## src/rtl/elastic_stage_reg.sv

```systemverilog
`default_nettype none
// +----------------------------------------------------------------------------+
// | elastic_stage_reg                                                          |
// | Circular-queue pipeline stage with valid/ready input, stall/bubble/flush   |
// | control, occupancy output and a saturating discarded-entry counter.        |
// | Revision: 1.0                                                              |
// +----------------------------------------------------------------------------+
module elastic_stage_reg #(
  parameter int               WIDTH          = 112,
  parameter int               DEPTH          = 2,
  parameter logic [WIDTH-1:0] BUBBLE_PAYLOAD = {WIDTH{1'b0}},
  parameter int               DROP_W         = 16
) (
  input  logic                       clk,
  input  logic                       rst,
  input  logic                       in_valid_i,
  output logic                       in_ready_o,
  input  logic [WIDTH-1:0]           in_payload_i,
  input  logic                       stall_i,
  input  logic                       bubble_i,
  input  logic                       flush_i,
  output logic                       out_valid_o,
  output logic [WIDTH-1:0]           out_payload_o,
  output logic [$clog2(DEPTH+1)-1:0] count_o,
  output logic [DROP_W-1:0]          drop_cnt_o
);

  localparam int CW = $clog2(DEPTH + 1);
  localparam int PW = (DEPTH > 1) ? $clog2(DEPTH) : 1;
  localparam int SW = ((DROP_W > CW) ? DROP_W : CW) + 1;

  localparam logic [CW-1:0]     C_DEPTH    = CW'(DEPTH);
  localparam logic [PW-1:0]     C_LAST     = PW'(DEPTH - 1);
  localparam logic [DROP_W-1:0] C_DROP_MAX = {DROP_W{1'b1}};
  localparam logic [SW-1:0]     C_SUM_MAX  = SW'(C_DROP_MAX);

  logic [WIDTH-1:0]  r_mem [DEPTH];
  logic [PW-1:0]     r_rd_ptr;
  logic [PW-1:0]     r_wr_ptr;
  logic [CW-1:0]     r_count;
  logic [DROP_W-1:0] r_drop;

  logic              w_nonempty;
  logic              w_push;
  logic              w_pop;
  logic              w_kill;
  logic [SW-1:0]     w_drop_sum;
  logic [DROP_W-1:0] w_drop_flush;
  logic [DROP_W-1:0] w_drop_inc;
  logic [PW-1:0]     w_rd_next;
  logic [PW-1:0]     w_wr_next;

  assign w_nonempty = (r_count != '0);
  assign in_ready_o = !rst && !flush_i && (r_count < C_DEPTH);
  assign w_push     = in_valid_i && in_ready_o;
  // Any unstalled cycle with a head entry removes it: delivered or killed.
  assign w_pop      = w_nonempty && !flush_i && !stall_i;
  assign w_kill     = w_pop && bubble_i;

  assign w_rd_next  = (r_rd_ptr == C_LAST) ? '0 : r_rd_ptr + 1'b1;
  assign w_wr_next  = (r_wr_ptr == C_LAST) ? '0 : r_wr_ptr + 1'b1;

  // Flush add is done one bit wider than the counter, then clamped.
  assign w_drop_sum   = SW'(r_drop) + SW'(r_count);
  assign w_drop_flush = (w_drop_sum > C_SUM_MAX) ? C_DROP_MAX : w_drop_sum[DROP_W-1:0];
  assign w_drop_inc   = (r_drop == C_DROP_MAX) ? r_drop : r_drop + 1'b1;

  always_ff @(posedge clk) begin
    if (rst) begin
      r_rd_ptr <= '0;
      r_wr_ptr <= '0;
      r_count  <= '0;
      r_drop   <= '0;
    end else if (flush_i) begin
      r_rd_ptr <= '0;
      r_wr_ptr <= '0;
      r_count  <= '0;
      r_drop   <= w_drop_flush;
    end else begin
      if (w_push) begin
        r_wr_ptr <= w_wr_next;
      end
      if (w_pop) begin
        r_rd_ptr <= w_rd_next;
      end
      if (w_kill) begin
        r_drop <= w_drop_inc;
      end
      if (w_push && !w_pop) begin
        r_count <= r_count + 1'b1;
      end else if (!w_push && w_pop) begin
        r_count <= r_count - 1'b1;
      end
    end
  end

  // Storage needs no reset; entries are only visible through the count.
  always_ff @(posedge clk) begin
    if (w_push) begin
      r_mem[r_wr_ptr] <= in_payload_i;
    end
  end

  assign out_valid_o   = w_nonempty;
  assign out_payload_o = w_nonempty ? r_mem[r_rd_ptr] : BUBBLE_PAYLOAD;
  assign count_o       = r_count;
  assign drop_cnt_o    = r_drop;

endmodule
`default_nettype wire

```

## config.mk

```make
export PLATFORM = asap7
export DESIGN_NAME = elastic_stage_reg
export DESIGN_NICKNAME = d
export VERILOG_FILES = /design/src/rtl/elastic_stage_reg.sv
export SDC_FILE = /design/constraint.sdc
export NUM_CORES = 1
export LEC_CHECK = 0
export ABC_AREA = 1
export BUFFER_PORTS_ARGS = -buffer_cell BUFx2_ASAP7_75t_R
export CAP_MARGIN = 10
export CORE_ASPECT_RATIO = 1.1
export CORE_MARGIN = 1
export CORE_UTILIZATION = 40
export CORNER = BC
export CTS_CLUSTER_SIZE = 25
export DETAILED_ROUTE_END_ITERATION = 8
export SYNTH_ARGS = -nofsm -noshare
export SYNTH_HDL_FRONTEND = slang
export SYNTH_SLANG_ARGS = --single-unit
```

## constraint.sdc

```tcl
# times in ps, capacitances in fF
create_clock -name clk -period 540 [get_ports clk]
set_input_delay 27 -clock clk [delete_from_list [all_inputs] [get_ports clk]]
set_output_delay 27 -clock clk [all_outputs]
set_load 2 [all_outputs]
```

==> out/metrics.cfg, run 1 <==
[run_status]
run_status=completed

[clocking]
tritoncts_num_sinks=245
clockRootBuffer=BUFx8_ASAP7_75t_R
cts_tree=built
clock_tree.buffer_depth=3
cts_max_level=1
clock_latency_ps=62
clkTransAtPathRegs_ps=15
postCtsSetupRepairBufs=0
cts_inserted_buffers=15

[logic_synthesis]
sequential_cell_area_fraction_in_the_yosys_report_pct=42.2
most_frequently_used_flop_master_after_synthesis=DFFHQNx1_ASAP7_75t_R
yosysWarnings=1
post_synth.cell_area_avg_um2=0.128
netlist_top_cells_area=DFFHQNx1_ASAP7_75t_R, NAND2x1_ASAP7_75t_R, OA21x2_ASAP7_75t_R, OA211x2_ASAP7_75t_R, INVx1_ASAP7_75t_R
syn_inst=1325
syn_nets=1444
yosys.area.top_type=DFFHQNx1_ASAP7_75t_R
synthMostInstantiatedCell=NAND2x1_ASAP7_75t_R
synth.cell_area_um2=169
ys_types=33
yosys-top-cells-count=NAND2x1_ASAP7_75t_R, DFFHQNx1_ASAP7_75t_R, OA21x2_ASAP7_75t_R, INVx1_ASAP7_75t_R, OA211x2_ASAP7_75t_R
ys_seq_elements=245
yosysTopAreaCellShare_pct=42.2
async_reset_ff_share_pct=0

[timing]
maximum_clock_rate_mhz=2950
period_needed_ps=339
max-slew-margin-rel_pct=48.0
worst_slew_pin_slew_ps=166
final.setup.tns_ps=0
setup_viol=0
timing.final.hold_violations=0
finClkSkew_ps=4.13
finalHoldWorstSlack_ps=3.46
report.final.slew_viol_count=0
grt_setup_unrepaired=false
share_of_the_clock_period_used_by_the_worst_path_pct=62.8

[global_routing]
number_of_global_route_vias_before_repair=12000
pin_count_of_the_biggest_net_entering_global_routing=136
remaining_overflow_grt=0
track_usage_pct=8.37
grt_pass1_wl_mm=5.73

[die]
fp.dieArea_um2=509
core.rowCount=79
core_area_um2=417
io-pin-count=250
start_util_pct=40.6
dieHeight_um=23.6
floorplan.die.width_um=21.6

[critical_path]
crit_path_end_kind=primary output
setup.reg_to_reg.worst_slack_ps=216
cp-start-kind=flip-flop
r2r_end=r_mem[1][26]$_DFFE_PP_
crit_required_ps=513
crit_path_max_fanout=62
crit_type=flip-flop to primary output
worstPathArrival_ps=312
r2r_cells=8
reg2reg_from=count_o[1]$_SDFFE_PP0P_

[worst_hold_path]
min_delay_worst_endpoint=r_mem[0][15]$_DFFE_PP_
hold_path.class=primary input to flip-flop
worstHoldStart=in_payload_i[15]
min_path_cells=4

[layout]
area_growth_pct=27.9
share_of_layout_cells_above_drive_strength_1_pct=54.4
total_inserted_antenna_cells=0
final_nets=1955
post_layout_nonfiller_instances=2002

[power]
worst_ir_drop_vdd_mv=2.91
leakage_nw=142
power_mw=1.86
power-per-cell-area_mw_per_mm2=8580

[drt]
route.layer.m2.wl_mm=1.50
routed_vias=12800
routed_wire_length_per_instance_um=1.79
detail_route.wirelength_mm=3.59
m3RoutedLength_mm=1.64
post-route-drc-count=0
detail-route-antenna-nets=0
drt-vias-per-instance=6.39
detailroute.wirelength.m4_um=311
initialDrtViolationCount=263
length_of_the_first_detailed_routing_pass_in_iterations=4

[place]
io_buffer_count=249
finalWeightedCongestion=0.536
hpwl_mm=2.33
post-place-cells=1655

[flow_run]
maxCapViolCount=0

==> cells in the final DEF (no fill, tap or decap), drive strengths merged <==
cell     instances
NAND2          365
OA21           236
AO32             1
XOR2             8
AO21            17
BUF            609
AND2             6
OR2              2
AOI22            1
CKINVDC          1
AO31             1
AOI211           1
XNOR2            2
AND3             7
OA211          112
FA               1
DFFHQN         245
INV            148
NOR2            36
NAND3            1
NOR3             2
OR4              1
AO22             1
AOI21           23
OAI21           17
==> worst max-delay path: stages, from the launching register on <==
cell	delay (ps)
DFFHQNx1_ASAP7_75t_R	57
NAND2x2_ASAP7_75t_R	39
BUFx3_ASAP7_75t_R	57
OA211x2_ASAP7_75t_R	53
BUFx2_ASAP7_75t_R	18
==> sequential cells by signal (all words and copies together) (netlist names), named ones only <==
| name | cells |
|---|---|
| r_mem | 224 |
| drop_cnt_o | 16 |
| r_wr_ptr | 1 |
| count_o | 2 |
| r_rd_ptr | 1 |
==> cell families after synthesis <==
| group | Yosys count | synth area share (%) |
|---|---|---|
| adder cells (fa/ha/maj) | 1 | 0.121 |
| AO/OA/AOI/OAI | 410 | 26.1 |
| AND/OR/NAND/NOR | 420 | 22.5 |
| buffers and inverters | 239 | 8.13 |
| XOR/XNOR | 10 | 0.948 |
| flip-flops | 245 | 42.2 |
==> area by class of cell <==
type | count | area, µm²
well taps | 158 | 4.61
repair buffers | 587 | 43.7
clock inverters | 3 | 0.583
multi-input cells | 841 | 84.2
flip-flops and latches | 245 | 71.5
clock buffers | 22 | 5.38
inverters | 146 | 6.50
fillers | 2162 | 201
==> how the worst max path moves through the flow <==
stage	from	end	slack [ps]
finish	count_o[1]$_SDFFE_PP0P_	out_payload_o[12]	201
global placement	flush_i	r_mem[1][51]$_DFFE_PP_	218
floorplan	drop_cnt_o[0]$_SDFFE_PP0P_	drop_cnt_o[2]$_SDFFE_PP0P_	296
detailed placement	flush_i	r_mem[1][8]$_DFFE_PP_	224
CTS	count_o[1]$_SDFFE_PP0P_	out_payload_o[16]	196
global route	count_o[1]$_SDFFE_PP0P_	out_payload_o[12]	187
==> power by group <==
| part | switching (mW) | leakage [nW] | internal, mW |
|---|---|---|---|
| registers | 0.0798 | 34.2 | 0.839 |
| clock network | 0.252 | 5.51 | 0.278 |
| logic | 0.148 | 102 | 0.260 |
| total | 0.480 | 142 | 1.38 |
==> routing by layer <==
layer  part of all wire (%)  track usage, %  vias up
M7                        0               0        -
M6                        0               0        0
M5                      3.8            2.28        0
M4                      8.7            2.42      145
M3                       46            16.2      572
M2                       42            20.1     6768
M1                        -               -     5301
==> repair_timing <==
action,in CTS,in global routing
hold buffers,315,6
endpoints found under the hold margin,236,9
gates resized for setup,0,0
==> metrics by stage <==
stage / area, µm² / setup WS, ps / util (%)
3_5_place_dp: 187 / 224 / 44.8
2_1_floorplan: 169 / 296 / -
5_1_grt: 216 / 187 / 51.9
4_1_cts: 216 / 196 / 51.7
3_3_place_gp: 187 / 218 / 44.8
6_report: 216 / 201 / 51.9
No activity file was read; power rests on OpenSTA's default activity.
==> inputs of run 2 (changes only) <==
--- a/config.mk
+++ b/config.mk
@@ -5,7 +5,7 @@
 export SDC_FILE = /design/constraint.sdc
 export NUM_CORES = 1
 export LEC_CHECK = 0
-export ABC_AREA = 1
+export ABC_AREA = 0
 export BUFFER_PORTS_ARGS = -buffer_cell BUFx2_ASAP7_75t_R
 export CAP_MARGIN = 10
 export CORE_ASPECT_RATIO = 1.1
==> constraint.sdc (replaced) <==
# times in ps, capacitances in fF
create_clock -name clk -period 320 [get_ports clk]
set_input_delay 16 -clock clk [delete_from_list [all_inputs] [get_ports clk]]
set_output_delay 16 -clock clk [all_outputs]
set_load 2 [all_outputs]
==> run 2 against run 1 <==
Against the previous run:
- register-to-register slack worse by 150 ps
- setup slack worse by 180 ps
- synthesized cell count is 3.7% lower
- count of clock-buffer cells in the layout is 24 higher
- global-route usage is 0.59 points higher
- first-iteration DRC count is 3.0% higher
- largest cell class unchanged
- sequential power is 96% higher
==> out/metrics.cfg, run 2 <==
[drt]
route.layer.m2.wl_mm=1.54  ; +2.3%
drt-vias-per-instance=6.10  ; -4.5%
length_of_the_first_detailed_routing_pass_in_iterations=4  ; unchanged
detailroute.wirelength.m4_um=335  ; +7.7%
detail-route-antenna-nets=0  ; unchanged
m3RoutedLength_mm=1.98  ; +21%
initialDrtViolationCount=271  ; +3.0%
routed_wire_length_per_instance_um=1.72  ; -3.9%
routed_vias=14200  ; +11%
post-route-drc-count=0  ; unchanged
detail_route.wirelength_mm=4.02  ; +12%

[critical_path]
cp_num_cells=4  ; unchanged
crit_type=flip-flop to primary output
r2r_cells=8  ; unchanged
timing.critical_path.slowest_cell_delay_ps=94  ; +37 ps
critical_path.top_delay_family=flip-flops
cpMaxStageDelayCell=DFFHQNx3_ASAP7_75t_R
worstPathArrival_ps=284  ; -28 ps
timing.critical_path.cells=BUFx6f, NAND2x1, OA211x2, BUFx2
reg2reg_from=count_o[0]$_SDFFE_PP0P_
crit_required_ps=304  ; -209 ps
crit_path_end_kind=primary output
setup.reg_to_reg.worst_slack_ps=68  ; -148 ps
r2r_end=drop_cnt_o[4]$_SDFFE_PP0P_
cp-start-kind=flip-flop
worstPathBufferInverterCount=2  ; unchanged
crit_path_max_fanout=43  ; -31%

[clocking]
clock_latency_ps=75  ; +14 ps
clkTransAtPathRegs_ps=12  ; -3 ps
cts_tree=built
cts_max_level=1  ; unchanged
tritoncts_num_sinks=245  ; unchanged
clockRootBuffer=BUFx4_ASAP7_75t_R
clock_tree.buffer_depth=3  ; unchanged
cts_inserted_buffers=29  ; +14

[logic_synthesis]
syn_inst=1276  ; -3.7%
synthMostInstantiatedCell=DFFHQNx1_ASAP7_75t_R
synth.cell_area_um2=160  ; -5.1%
yosysTopAreaCellShare_pct=44.5  ; +2.3 points
sequential_cell_area_fraction_in_the_yosys_report_pct=44.5  ; +2.3 points
most_frequently_used_flop_master_after_synthesis=DFFHQNx1_ASAP7_75t_R
yosys.area.top_type=DFFHQNx1_ASAP7_75t_R
async_reset_ff_share_pct=0  ; unchanged
ys_types=35  ; +6.1%
syn_nets=1395  ; -3.4%
yosys-top-cells-count=DFFHQNx1_ASAP7_75t_R, AO21x1_ASAP7_75t_R, NOR2x1_ASAP7_75t_R, INVx1_ASAP7_75t_R, OA211x2_ASAP7_75t_R
yosysWarnings=1  ; unchanged
post_synth.cell_area_avg_um2=0.126  ; -1.5%
ys_seq_elements=245  ; unchanged
netlist_top_cells_area=DFFHQNx1_ASAP7_75t_R, AO21x1_ASAP7_75t_R, NOR2x1_ASAP7_75t_R, OA211x2_ASAP7_75t_R, NAND2x1_ASAP7_75t_R

[layout]
final_nets=2281  ; +17%
largest_register_ffs=224  ; unchanged
multi_input_comb_area_um2=75.6  ; -10%
layout.area.seq_um2=71.5  ; about the same
final_area_um2=235  ; +8.5%
total_inserted_antenna_cells=0  ; unchanged
fillers=1943  ; -10%
largest-register=r_mem
share_of_layout_cells_above_drive_strength_1_pct=53.4  ; -1.1 points
final_common_cell=BUFx2_ASAP7_75t_R
area_growth_pct=46.2
layout.cells.most_common_list=BUFx2_ASAP7_75t_R, DFFHQNx1_ASAP7_75t_R, AO21x1_ASAP7_75t_R

[power]
power_mw=3.71  ; +100%
power.share.clock_pct=23.8  ; -4.7 points
power_report.internal_total_mw=2.72  ; +98%
leakage_nw=143  ; +1.3%
seq_power_share_pct=48.5  ; -1.0 points
sw_frac_of_total_pct=26.7  ; +0.84 points
worst_ir_drop_vdd_mv=4.78  ; +64%
switching_power_uw=989  ; +110%
combPwrFrac_pct=27.7  ; +5.7 points
power-per-cell-area_mw_per_mm2=15800  ; +84%

[worst_hold_path]
worstHoldStart=in_payload_i[82]
min_delay_worst_endpoint=r_mem[0][82]$_DFFE_PP_
min_path_cells=6  ; +2
hold_path.class=primary input to flip-flop

[die]
dieHeight_um=23.0  ; -2.4%
io-pin-count=250  ; unchanged
fp.dieArea_um2=485  ; -4.7%
floorplan.die.width_um=21.1  ; -2.4%
core.rowCount=77  ; -2.5%
core_area_um2=396  ; -5.0%
start_util_pct=40.5  ; -0.070 points

[run_status]
run_status=completed

[global_routing]
remaining_overflow_grt=0  ; unchanged
pin_count_of_the_biggest_net_entering_global_routing=114  ; -16%
grt_pass1_wl_mm=5.86  ; +2.3%
number_of_global_route_vias_before_repair=12100  ; +0.95%
track_usage_pct=8.96  ; +0.59 points

[timing]
maximum_clock_rate_mhz=3330
grt_setup_unrepaired=false
finClkSkew_ps=5.78  ; +1.65 ps
share_of_the_clock_period_used_by_the_worst_path_pct=93.7
period_needed_ps=300
setup_viol=0  ; unchanged
timing.final.hold_violations=0  ; unchanged
report.final.slew_viol_count=0  ; unchanged
worst_slew_pin_slew_ps=139  ; -27.1 ps
final.setup.tns_ps=0  ; unchanged
max-slew-margin-rel_pct=56.5  ; +8.5 points
layout_setup_ws_ps=20.1  ; -181 ps

[place]
dp_slack_ps=67.7  ; -156 ps
io_buffer_count=249  ; unchanged
hpwl_mm=2.31  ; -0.89%
finalWeightedCongestion=0.534  ; -0.43%
post_dp_cell_area_um2=179  ; -4.2%

[flow_run]
maxCapViolCount=0  ; unchanged

[run 2: cell count changes after synthesis, sizes merged, moves of 8 or more]
cell	change
AO21	+219
INV	-8
AOI21	-21
NAND2	-246
OA211	+9
NOR2	+195
OA21	-223
OR3	+19
[run 2: how the worst max path moves through the flow]
stage | from | end | slack, ps
after CTS | flip-flop | out_payload_o[80] | 22
after detailed placement | count_o[0]$_SDFFE_PP0P_ | drop_cnt_o[4]$_SDFFE_PP0P_ | 68
after floorplan | count_o[0]$_SDFFE_PP0P_ | drop_cnt_o[9]$_SDFFE_PP0P_ | 85
final | flip-flop | out_payload_o[52] | 20
after global routing | flip-flop | out_payload_o[57] | 6
after global placement | count_o[0]$_SDFFE_PP0P_ | drop_cnt_o[4]$_SDFFE_PP0P_ | 68
[run 2: power groups by stage]
stage               combinational (mW)  clock (mW)  sequential (mW)
finish                            1.03       0.882             1.80
global route                      1.08       0.936             1.82
CTS                              0.876       0.896             1.80
detailed placement               0.728           0             1.83
global placement                 0.723           0             1.83
floorplan                        0.624           0             1.81
[run 2: final cells by class]
type                       count  area share (%)
clock buffer                  46            2.67
tap                          154            1.91
multi-input combinational    796            32.2
clock inverter                 1          0.0497
sequential                   245            30.5
timing repair buffer         952            30.1
inverter                     138            2.57
[run 2: per-stage QoR]
step	util [%]	cells	hold slack (ps)
floorplan	-	1276	19.6
CTS	52.9	1988	-48.0
detailed placement	45.1	1607	32.8
global placement	45.1	1607	32.5
global route	59.2	2332	-0.198
finish	59.2	2332	4.29
[run 2: cells by family (layout without fill, tap and decap cells)]
group                    count (synthesis)  count (layout)  synth area share [%]
AO/OA/AOI/OAI                          389             389                  24.0
XOR/XNOR                                 7               7                 0.709
adder cells (fa/ha/maj)                  1               1                 0.127
buffers and inverters                  235            1137                  8.55
flip-flops                             245             245                  44.5
AND/OR/NAND/NOR                        399             399                  22.1
[run 2: layer usage]
metal | part of all wire, % | up-vias | track usage (%)
M1 | - | 5943 | -
M2 | 38 | 7387 | 20.5
M3 | 49 | 717 | 17.8
M4 | 8.3 | 179 | 2.66
M5 | 4.0 | 2 | 2.77
M6 | 0 | 2 | 0
M7 | 0.12 | - | 0
[run 2: worst register-to-register path, stage by stage (launching register included)]
cell and delay (ps):
DFFHQNx1_ASAP7_75t_R 54, OR2x2_ASAP7_75t_R 24, FAx1_ASAP7_75t_R 21, INVx1_ASAP7_75t_R 9
OR5x1_ASAP7_75t_R 49, OA21x2_ASAP7_75t_R 31, NOR2x2_ASAP7_75t_R 15, OR2x2_ASAP7_75t_R 19
AND3x2_ASAP7_75t_R 20
[run 2: repair_timing]
item | CTS | global route
hold buffers | 334 | 344
setup buffers | 0 | 0
setup endpoints to repair | 0 | 6
endpoints found under the hold margin | 239 | 139
resized for setup | 0 | 1
